## config.mk

```make
export PLATFORM = ihp-sg13g2
export DESIGN_NAME = ob_client
export DESIGN_NICKNAME = d
export VERILOG_FILES = /design/src/rtl/ob_client.sv
export SDC_FILE = /design/constraint.sdc
export NUM_CORES = 1
export LEC_CHECK = 0
export BUFFER_PORTS_ARGS = -buffer_cell sg13g2_buf_2
export CORE_MARGIN = 22
export CORE_UTILIZATION = 50
export DETAILED_ROUTE_END_ITERATION = 10
export PLACE_DENSITY = 0.75
export SYNTH_ARGS = -nofsm -noshare
export SYNTH_HDL_FRONTEND = slang
export SYNTH_SLANG_ARGS = --single-unit
```

## constraint.sdc

```tcl
create_clock -name clk -period 2.1 [get_ports clk]
set_input_delay 0.42 -clock clk [delete_from_list [all_inputs] [get_ports clk]]
set_output_delay 0.42 -clock clk [all_outputs]
set_load 0.005 [all_outputs]
```

## src/rtl/ob_client.sv

```systemverilog
// ob_client: initiator front end for the order-book command/response interface.
// Issues commands to ob, tracks live uids in a small table, matches responses, flags misses/timeouts.
package ob_pkg;
  typedef struct packed {
    logic [7:0]  uid;
    logic [1:0]  op;
    logic [15:0] data;
  } cmd_t;

  typedef struct packed {
    logic [7:0]  uid;
    logic [1:0]  status;
    logic [15:0] data;
  } rsp_t;
endpackage

// state | meaning
// RUN   | normal operation, commands accepted and issued
// DRAIN | issue blocked, waiting for the table to empty
// DONE  | table empty, drain_done asserted for this cycle
module ob_client #(
  parameter int MAX_OUT    = 4,
  parameter int TMO_CYCLES = 1024
) (
  input  logic                         clk,
  input  logic                         rst,
  input  logic                         in_vld,
  input  ob_pkg::cmd_t                 in_cmd,
  output logic                         in_rdy,
  output logic                         cmd_vld_r,
  output ob_pkg::cmd_t                 cmd_r,
  input  logic                         cmd_full_r,
  input  logic                         rsp_vld,
  input  ob_pkg::rsp_t                 rsp,
  output logic                         rsp_accept,
  output logic                         out_vld,
  output ob_pkg::rsp_t                 out_rsp,
  input  logic                         out_rdy,
  input  logic                         drain_req,
  output logic                         drain_done,
  output logic                         err_unexp,
  output logic                         err_tmo,
  output logic [$clog2(MAX_OUT+1)-1:0] outstanding
);
  import ob_pkg::*;

  localparam int OW = $clog2(MAX_OUT + 1);
  localparam int IW = (MAX_OUT > 1) ? $clog2(MAX_OUT) : 1;
  localparam int AW = $clog2(TMO_CYCLES);
  localparam logic [AW-1:0] AGE_MAX = AW'(TMO_CYCLES - 1);

  typedef enum logic [1:0] {S_RUN, S_DRAIN, S_DONE} state_t;

  state_t               state_q, state_d;
  logic [MAX_OUT-1:0]   vld_q;
  logic [7:0]           uid_q [MAX_OUT];
  logic [AW-1:0]        age_q [MAX_OUT];
  logic                 cmd_vld_q;
  cmd_t                 cmd_q;
  logic                 out_vld_q;
  rsp_t                 out_rsp_q;
  logic                 err_unexp_q;
  logic                 err_tmo_q;

  logic [OW-1:0]        live_cnt;
  logic                 dup;
  logic                 free_found;
  logic [IW-1:0]        alloc_idx;
  logic                 hit;
  logic [IW-1:0]        hit_idx;
  logic                 alloc;
  logic                 rsp_hit;
  logic                 rsp_miss;
  logic [MAX_OUT-1:0]   tmo_vec;

  always_comb begin
    live_cnt   = '0;
    dup        = 1'b0;
    free_found = 1'b0;
    alloc_idx  = '0;
    hit        = 1'b0;
    hit_idx    = '0;
    for (int i = 0; i < MAX_OUT; i++) begin
      if (vld_q[i]) live_cnt = live_cnt + OW'(1);
      if (vld_q[i] && (uid_q[i] == in_cmd.uid)) dup = 1'b1;
      if (!vld_q[i] && !free_found) begin
        free_found = 1'b1;
        alloc_idx  = IW'(i);
      end
      if (vld_q[i] && (uid_q[i] == rsp.uid) && !hit) begin
        hit     = 1'b1;
        hit_idx = IW'(i);
      end
    end
  end

  assign in_rdy     = (state_q == S_RUN) && !cmd_full_r && (live_cnt < OW'(MAX_OUT))
                      && free_found && !dup;
  assign alloc      = in_vld && in_rdy;
  assign rsp_accept = rsp_vld && (!out_vld_q || out_rdy);
  assign rsp_hit    = rsp_accept && hit;
  assign rsp_miss   = rsp_accept && !hit;

  // A response arriving on the entry's last cycle wins over the timeout.
  always_comb begin
    tmo_vec = '0;
    for (int i = 0; i < MAX_OUT; i++) begin
      tmo_vec[i] = vld_q[i] && (age_q[i] == AGE_MAX) && !(rsp_hit && (hit_idx == IW'(i)));
    end
  end

  always_ff @(posedge clk or negedge rst) begin
    if (!rst) begin
      vld_q <= '0;
      for (int i = 0; i < MAX_OUT; i++) begin
        uid_q[i] <= '0;
        age_q[i] <= '0;
      end
    end else begin
      for (int i = 0; i < MAX_OUT; i++) begin
        if (alloc && (alloc_idx == IW'(i))) begin
          vld_q[i] <= 1'b1;
          uid_q[i] <= in_cmd.uid;
          age_q[i] <= '0;
        end else if ((rsp_hit && (hit_idx == IW'(i))) || tmo_vec[i]) begin
          vld_q[i] <= 1'b0;
          age_q[i] <= '0;
        end else if (vld_q[i]) begin
          age_q[i] <= age_q[i] + AW'(1);
        end
      end
    end
  end

  always_ff @(posedge clk or negedge rst) begin
    if (!rst) begin
      cmd_vld_q   <= 1'b0;
      cmd_q       <= '0;
      out_vld_q   <= 1'b0;
      out_rsp_q   <= '0;
      err_unexp_q <= 1'b0;
      err_tmo_q   <= 1'b0;
    end else begin
      cmd_vld_q   <= alloc;
      if (alloc) cmd_q <= in_cmd;
      if (rsp_hit) begin
        out_vld_q <= 1'b1;
        out_rsp_q <= rsp;
      end else if (out_rdy) begin
        out_vld_q <= 1'b0;
      end
      err_unexp_q <= rsp_miss;
      err_tmo_q   <= |tmo_vec;
    end
  end

  always_ff @(posedge clk or negedge rst) begin
    if (!rst) state_q <= S_RUN;
    else      state_q <= state_d;
  end

  always_comb begin
    state_d = state_q;
    case (state_q)
      S_RUN:   if (drain_req) state_d = S_DRAIN;
      S_DRAIN: if (live_cnt == '0) state_d = S_DONE;
      S_DONE:  state_d = drain_req ? S_DRAIN : S_RUN;
      default: state_d = S_RUN;
    endcase
  end

  assign drain_done  = (state_q == S_DONE);
  assign cmd_vld_r   = cmd_vld_q;
  assign cmd_r       = cmd_q;
  assign out_vld     = out_vld_q;
  assign out_rsp     = out_rsp_q;
  assign err_unexp   = err_unexp_q;
  assign err_tmo     = err_tmo_q;
  assign outstanding = live_cnt;
endmodule
```

==> metrics.md, run 1 <==
| Metric | Value |
|---|---|
| Die Height | 202 um |
| Diodes inserted | 0 |
| Nets | 862 |
| Final WS setup | 0.165 ns |
| Pwr/cell area | 675 nW/um2 |
| Grt Metal4 use | 0.201% |
| CP required | 1.68 ns |
| IO Pins | 121 |
| Dpl ws | -0.0275 ns |
| Area fraction of the dominant cell type after synthesis | 52.9% |
| P&R area growth vs syn | 20.1% |
| Final ANT Viol Nets | 0 |
| Total track usage | 8.23% |
| Rel. slew slack | 86.8% |
| Clock sinks | 134 |
| Failing checks | max-fanout violations |
| Largest net degree at the start of global routing | 17 |
| Grt Metal2 use | 22.6% |
| Area of the core | 24300 um2 |
| Syn avg cell area | 20.2 um2 |
| Core Rows | 41 |
| Root Buffer | buf_8 |
| WL Metal3 | 9.45 mm |
| FF+latch area | 6560 um2 |
| Post-CTS setup buffer count | 0 |
| Final Wtd Congestion | 0.525 |
| GR peak layer | Metal2 |
| Total number of vias | 5076 |
| Avg Vias per Cell | 6.29 |
| Cell area after synthesis | 12400 um2 |
| Startpoint Class | flop |
| RSZ-0062 raised after global routing | no |
| TritonCTS buffer count | 49 |
| Drt drc | 0 |
| Maximum clock rate | 517 MHz |
| Total wire length | 24.8 mm |
| R2R setup slack | 0.29 ns |
| Pre-antenna DRT Iters | 4 |
| Final period util | 92.2% |
| Leading area contributor after synthesis | dfrbpq_1 |
| Worst skew pair latency | 0.37 ns |
| Multi-input logic area | 5090 um2 |
| Tap Cells | 0 |
| GR Util Metal3 | 11.5% |
| Post-DP HPWL | 19.2 mm |
| Crit path max fanout | 7 |
| Clock Skews | 0.0144 ns |
| CTS clk-pin slew, worst paths | 0.03 ns |
| Chip width | 202 um |
| Worst Tran Pin Value | 0.331 ns |
| Fin. max-slew vios | 0 |
| Library cells used by synthesis | 34 |
| Total grt overflow | 0 |
| Lkg Pwr | 0.709 uW |
| Fin Hold WS | 0.226 ns |
| Type of destination of the critical path | output pin |
| Maxcap violations | 0 |
| CTS tree | built |
| Vias in the first global route | 5333 |
| First-pass GRT wire length | 37.6 mm |
| Layout cell share with drive strength beyond 1 | 23.3% |
| Metal2 wire length | 14.5 mm |
| Initial Utilization | 51.0% |
| Max-fanout violation count | 1 |
| Drt wl/cell | 30.8 um |
| Hold crit path type | in -> reg |
| Tmin final | 1.94 ns |
| Mapped Nets | 672 |
| Sequential area share after synthesis | 52.9% |
| CTS max path bufs | 3 |
| Port Buf Inserts | 120 |
| Antenna violations before repair | 0 |
| WL Metal4 | 879 um |
| Hold Fails Final Rpt | 0 |
| Main flop type after synthesis | dfrbpq_1 |
| Peak VDD IR | 0.00537 V |
| Yosys warns | 1 |
| Initial DRC count | 220 |
| Setup-failing EPs final | 0 |
| Htree depth | 5 |
| Worst Path Arrival | 1.52 ns |
| Seq cells post-synth | 134 |
| # fillers | 1170 |
| Synth top area cells | dfrbpq_1 (53%), mux2_1 (12%), xnor2_1 (5.3%) |
| Status | finished, violations left |
| Die Area | 40600 um2 |
| Syn Inst Count | 613 |
| Setup Crit Path Kind | reg -> out |
==> per-layer routing <==
layer	share of wire [%]	vias up
Metal1	-	2606
Metal2	58	2372
Metal3	38	98
Metal4	3.5	0
Metal5	0	-
==> state kept, by name, indices dropped and copies added, names as in the netlist <==
signal,flops
age_q,40
uid_q,32
cmd_r,26
out_rsp,26
vld_q,4
state_q,2
cmd_vld_r,1
err_tmo,1
err_unexp,1
out_vld,1
==> Yosys cell counts (3+ instances only) <==
master,n
dfrbpq_1,134
mux2_1,84
xnor2_1,45
o21ai_1,38
xor2_1,32
nand2_1,30
inv_1,23
nor2_1,22
nand3_1,21
a21oi_1,19
buf_4,19
nand2b_1,18
nand4_1,14
a21o_1,12
and2_1,12
nor4_1,11
buf_8,10
and3_1,8
nor2b_1,8
nor3_1,8
or3_1,8
buf_2,7
buf_1,6
a22oi_1,5
or2_1,5
and4_1,4
nor4_2,3
==> power by group <==
part	switching [uW]	internal (uW)	total [uW]
sequential	436	4620	5050
combinational	823	969	1790
clock	942	2260	3210
==> worst max-delay path, stage by stage (launching register included) <==
cell and delay (ns):
dfrbpq_1 0.25, and2_1 0.13, and3_1 0.13, nor4_1 0.17, and3_2 0.23, and2_1 0.14
buf_2 0.09
==> final timing paths <==
check / from / endpoint / depth (start not counted)
max: vld_q[1] / in_rdy / 6
min: drain_req / state_q[0] / 3
max reg2reg: uid_q[11] / out_rsp[22] / 8
min reg2reg: out_vld / out_vld / 2
max in group asynchronous: rst / age_q[34] / 4
min in group asynchronous: rst / cmd_r[14] / 1
==> layout make-up <==
| type | count | area share [%] |
|---|---|---|
| multi-input combinational | 413 | 34.2 |
| clock buffer | 49 | 10.1 |
| inverter | 24 | 0.889 |
| timing repair buffer | 181 | 10.6 |
| sequential | 134 | 44.1 |
| clock inverter | 6 | 0.219 |
==> cells by family after synthesis <==
logic type / synth area share (%)
mux: 12.4
compound gates: 6.07
flops: 52.9
buf+inv: 6.06
xor+xnor: 9.01
simple gates: 13.5
==> cell usage in the layout, fill, tap and decap left out, drive strengths merged <==
master and count:
dfrbpq 134, and2 12, o21ai 38, nand4 14
xor2 32, or4 1, inv 30, nand3b 1
a22oi 5, nand2b 18, a221oi 1, xnor2 45
nor4 14, a21o 12, and4 4, and3 8
a21oi 20, or2 5, nand3 21, mux2 85
or3 8, buf 230, nor3 9, nor2 22
nor2b 8, nand2 30
==> metrics by stage <==
step	power [uW]	TNS, ns	instances	cell area, um2	util, %
floorplan	6100	0	613	12400	-
global placement	6790	0	752	13400	54.9
detailed placement	6870	-0.141	752	13400	54.9
CTS	10100	0	807	14900	61.2
global route	10500	0	807	14900	61.2
finish	10100	0	807	14900	61.2
==> timing repair <==
item,4_1_cts,5_1_grt
resized for setup,0,1
hold buffers,0,0
endpoints found under the setup margin,0,1
Power figures use the tool's default switching activity.
==> inputs of run 2 (changes only) <==
Settings changed: CELL_PAD_IN_SITES_DETAIL_PLACEMENT set to 1, CELL_PAD_IN_SITES_GLOBAL_PLACEMENT set to 2, CORE_UTILIZATION 50 to 40, PLACE_DENSITY 0.75 to 0.86.
==> run 2 against run 1 <==
Net effect: the flow still finishes with violations (max-fanout violations); design area about the same; register-to-register slack got worse by 0.14 ns; power rose by 0.56%; sequential power about the same; first-iteration DRC count rose by 12%; sequential cell count unchanged; maximum frequency is 2.4% lower.
==> metrics.md, run 2 (same netlist as run 1, synthesis figures left out) <==
| Metric | Value |
|---|---|
| Chip width | 220 um |
| Vias in the first global route | 5495 |
| Lkg Pwr | 1.01 uW |
| Most frequent cells in the layout | dfrbpq_1 (134), buf_2 (124), mux2_1 (84) |
| Fin. max-slew vios | 0 |
| Cells on worst reg2reg path | 9 |
| Initial DRC count | 247 |
| Tmin final | 1.98 ns |
| Hold Fails Final Rpt | 0 |
| Status | finished, violations left |
| Port Buf Inserts | 120 |
| Hold crit path type | in -> reg |
| Drt wl/cell | 34.3 um |
| Peak VDD IR | 0.0278 V |
| Failing checks | max-fanout violations |
| Max incr delay on CP | 0.25 ns |
| Tap Cells | 0 |
| HP Start | drain_req |
| Type of destination of the critical path | output pin |
| Area of the core | 30500 um2 |
| Total track usage | 7.61% |
| Pwr/cell area | 678 nW/um2 |
| Initial Utilization | 40.6% |
| Total number of vias | 5068 |
| Pre-antenna DRT Iters | 4 |
| Total grt overflow | 0 |
| RSZ-0062 raised after global routing | no |
| Total wire length | 27.6 mm |
| Hold path endpoint | state_q[0] |
| Final period util | 94.4% |
| Setup-failing EPs final | 0 |
| Startpoint Class | flop |
| TritonCTS buffer count | 49 |
| Post-DP HPWL | 21.2 mm |
| Core Rows | 46 |
| Clock Skews | 0.0132 ns |
| Dpl ws | -0.125 ns |
| Commonest non-fill, non-tap cell in the layout | dfrbpq_1 |
| First-pass GRT wire length | 41.5 mm |
| Maxcap violations | 0 |
| Layout cell share with drive strength beyond 1 | 23.4% |
| Root Buffer | buf_8 |
| Die Area | 48400 um2 |
| Drt drc | 0 |
| Clock sinks | 134 |
| CTS clk-pin slew, worst paths | 0.03 ns |
| Biggest register | age_q |
| Max-fanout violation count | 1 |
| P&R area growth vs syn | 20.2% |
| IO Pins | 121 |
| Die Height | 220 um |
| Crit-path slowest cell | dfrbpq_1 |
| Hold_buf cts | 0 |
| Crit path max fanout | 7 |
| Setup TNS | 0 ns |
| CTS max path bufs | 3 |
| R2R setup slack | 0.15 ns |
| Rel. slew slack | 86.2% |
| Avg Vias per Cell | 6.30 |
| Worst Path Arrival | 1.56 ns |
| Maximum clock rate | 505 MHz |
| Worst skew pair latency | 0.38 ns |
| CP required | 1.68 ns |
| Antenna violations before repair | 0 |
| Max reg flops | 40 |
| Largest net degree at the start of global routing | 17 |
| RR Endpoint | out_rsp[6] |
| Hold Crit Depth | 3 |
| Critical Path, Cell by Cell | and2_1, and3_1, nor4_2, and3_1, and2_1, buf_2 |
| Diodes inserted | 0 |
| Final WS setup | 0.118 ns |
| CTS tree | built |
| Htree depth | 5 |
| Nets | 860 |
| Setup Crit Path Kind | reg -> out |
| Largest regs | age_q x40, uid_q x32 |
| Worst reg2reg startpoint | uid_q[15] |
| Final Wtd Congestion | 0.545 |
| Worst Tran Pin Value | 0.346 ns |
| Final ANT Viol Nets | 0 |
## run 2: metrics by stage
step | instance area, um2 | hold WS, ns | utilization, % | instances | power (uW)
global route | 14900 | 0.205 | 48.8 | 805 | 10500
global placement | 13400 | 0.299 | 43.7 | 750 | 6810
detailed placement | 13400 | 0.304 | 43.7 | 750 | 6920
floorplan | 12400 | 0.288 | - | 613 | 6100
finish | 14900 | 0.225 | 48.8 | 805 | 10100
CTS | 14900 | 0.211 | 48.8 | 805 | 10200
## run 2: what timing repair did
action                     CTS  global route
setup endpoints to repair    1             0
setup buffers                0             0
gates resized for setup      1             0
## run 2: how the worst max path moves through the flow
stage / depth (start not counted) / to / from
after CTS: 6 / in_rdy / vld_q[1]
after detailed placement: 10 / out_rsp[6] / rsp[24]
final: 6 / in_rdy / vld_q[1]
after global routing: 6 / in_rdy / uid_q[21]
after global placement: 10 / out_rsp[7] / rsp[25]
after floorplan: 11 / uid_q[10] / in_cmd[24]
## run 2: worst max-delay path: cells and delay by family (launching register included)
| kind | cells | cell delay, ns |
|---|---|---|
| DFF | 1 | 0.25 |
| and+or+nand+nor | 5 | 0.87 |
| buffers and inverters | 1 | 0.09 |
## run 2: final cells by class
type	count	area [um2]
timing repair buffer	179	1580
clock inverter	6	32.7
sequential	134	6560
clock buffer	49	1500
inverter	24	132
multi-input combinational	413	5100
fill	1947	15600
## run 2: routing by layer
layer	wire, um	global-route usage [%]	vias up
Metal5	0	0	-
Metal4	268	0	0
Metal3	11000	10.9	46
Metal2	16300	20.6	2429
Metal1	-	-	2593
## run 2: power by group
group | internal, uW | total (uW) | switching [uW]
Sequential | 4620 | 5050 | 431
Combinational | 959 | 1850 | 887
Clock | 2260 | 3210 | 948
Total | 7840 | 10100 | 2270
==> inputs of run 3 (changes only) <==
Settings changed: CORE_ASPECT_RATIO set to 1.2.
==> run 3 against run 2 <==
Net effect: clock skew fell by 0.0055 ns; the flow still finishes with violations (max-fanout violations); first-iteration DRC count decreased by 14%; global-route usage shrank 0.24 points; design area is essentially flat; sequential share of layout area hardly changed; critical path type unchanged; final cell count is the same; critical endpoint unchanged; highest routed layer unchanged; die area is 0.13% higher; non-clock buffer count unchanged.
==> metrics.md, run 3 (same netlist as run 1, synthesis figures left out) <==
| Metric | Value |
|---|---|
| Status | finished, violations left |
| Failing checks | max-fanout violations |
| Most frequent cells in the layout | dfrbpq_1 (134), buf_2 (129), mux2_1 (84) |
| Avg Vias per Cell | 6.22 |
| Tap Cells | 0 |
| Setup TNS | 0 ns |
| First-pass GRT wire length | 40.3 mm |
| Chip width | 205 um |
| Commonest non-fill, non-tap cell in the layout | dfrbpq_1 |
| Core Rows | 50 |
| Total grt overflow | 0 |
| Pre-antenna DRT Iters | 4 |
| Drt drc | 0 |
| Worst Path Arrival | 1.50 ns |
| Peak VDD IR | 0.0115 V |
| Drt wl/cell | 32.7 um |
| Die Height | 237 um |
| Pwr/cell area | 677 nW/um2 |
| Worst Tran Pin Value | 0.358 ns |
| Htree depth | 5 |
| Antenna violations before repair | 0 |
| Biggest register | age_q |
| Crit path max fanout | 7 |
| Largest net degree at the start of global routing | 17 |
| Post_cts resized | 0 |
| CP required | 1.68 ns |
| Port Buf Inserts | 120 |
| Max incr delay on CP | 0.26 ns |
| Max-fanout violation count | 1 |
| IO Pins | 121 |
| Die Area | 48500 um2 |
| Critical Path, Cell by Cell | and2_1, and3_1, nor4_2, and3_2, and2_1, buf_2 |
| Critical path buffer and inverter count | 1 |
| Final period util | 91.4% |
| CTS tree | built |
| Post-DP HPWL | 20.6 mm |
| Largest regs | age_q x40, uid_q x32 |
| Post-layout util | 49.2% |
| GR Util Metal3 | 11.9% |
| Delay-heaviest family, CP | simple AND/OR/NAND/NOR gates |
| Worst skew pair latency | 0.37 ns |
| Total number of vias | 5009 |
| Tmin final | 1.92 ns |
| Post-CTS setup buffer count | 0 |
| Diodes inserted | 0 |
| Total wire length | 26.3 mm |
| Fin Hold WS | 0.238 ns |
| Startpoint Class | flop |
| Final Power | 10100 uW |
| Crit-path slowest cell | dfrbpq_1 |
| Hold Crit Depth | 3 |
| Hold path endpoint | state_q[0] |
| Lkg Pwr | 0.996 uW |
| Grt Metal4 use | 0.0464% |
| Clock Skews | 0.00769 ns |
| RSZ-0062 raised after global routing | no |
| RR Endpoint | age_q[3] |
| Area of the core | 30300 um2 |
| HP Start | drain_req |
| Nets | 860 |
| Layout cell share with drive strength beyond 1 | 23.7% |
| R2R setup slack | 0.37 ns |
| Type of destination of the critical path | output pin |
| Clock sinks | 134 |
| Root Buffer | buf_8 |
| Total track usage | 7.37% |
| Grt Metal2 use | 18.2% |
| Initial DRC count | 213 |
| Hold Fails Final Rpt | 0 |
| Fin. max-slew vios | 0 |
| CTS max path bufs | 3 |
| Setup Crit Path Kind | reg -> out |
| Vias in the first global route | 5521 |
| Hold_buf cts | 0 |
| Hold crit path type | in -> reg |
| Setup-failing EPs final | 0 |
| P&R area growth vs syn | 20.2% |
| GR peak layer | Metal2 |
| Cells on worst reg2reg path | 8 |
| CP dominant cell by count | and2_1 |
| CTS clk-pin slew, worst paths | 0.02 ns |
| Worst reg2reg startpoint | vld_q[0] |
| Maximum clock rate | 521 MHz |
| Initial Utilization | 40.9% |
| Max reg flops | 40 |
| Maxcap violations | 0 |
| Final Wtd Congestion | 0.615 |
| Rel. slew slack | 85.7% |
| TritonCTS buffer count | 49 |
| Final ANT Viol Nets | 0 |
[run 3: worst max path at each step]
stage               startpoint   endpoint  cells past startpoint
floorplan           in_cmd[24]  uid_q[10]                     11
global placement    in_cmd[21]   age_q[3]                     10
detailed placement  in_cmd[21]  age_q[23]                     11
CTS                   vld_q[0]     in_rdy                      6
global route          vld_q[0]     in_rdy                      6
finish                vld_q[0]     in_rdy                      6
[run 3: per-stage QoR]
step	instances	setup WS (ns)	area (um2)
4_1_cts	805	0.0378	14900
6_report	805	0.180	14900
5_1_grt	805	0.0753	14900
3_3_place_gp	750	0.150	13400
3_5_place_dp	750	0.0929	13400
2_1_floorplan	613	0.425	12400
[run 3: worst min-delay path, stage by stage]
cell	delay, ns
buf_2	0.06
nand2b_1	0.04
o21ai_1	0.04
[run 3: cell type report]
cell class / instances / area, um2
timing repair buffer: 179 / 1570
sequential: 134 / 6560
fill: 1925 / 15400
clock buffer: 49 / 1500
inverter: 24 / 132
multi-input combinational: 413 / 5100
clock inverter: 6 / 32.7
[run 3: power breakdown]
| group | internal [uW] | switching, uW |
|---|---|---|
| registers | 4620 | 447 |
| clock network | 2260 | 931 |
| logic | 966 | 860 |
| total | 7850 | 2240 |
[run 3: per-layer routing]
layer	routed length (um)	share of wire (%)
Metal5	0	0
Metal4	246	0.94
Metal3	12400	47
Metal2	13700	52
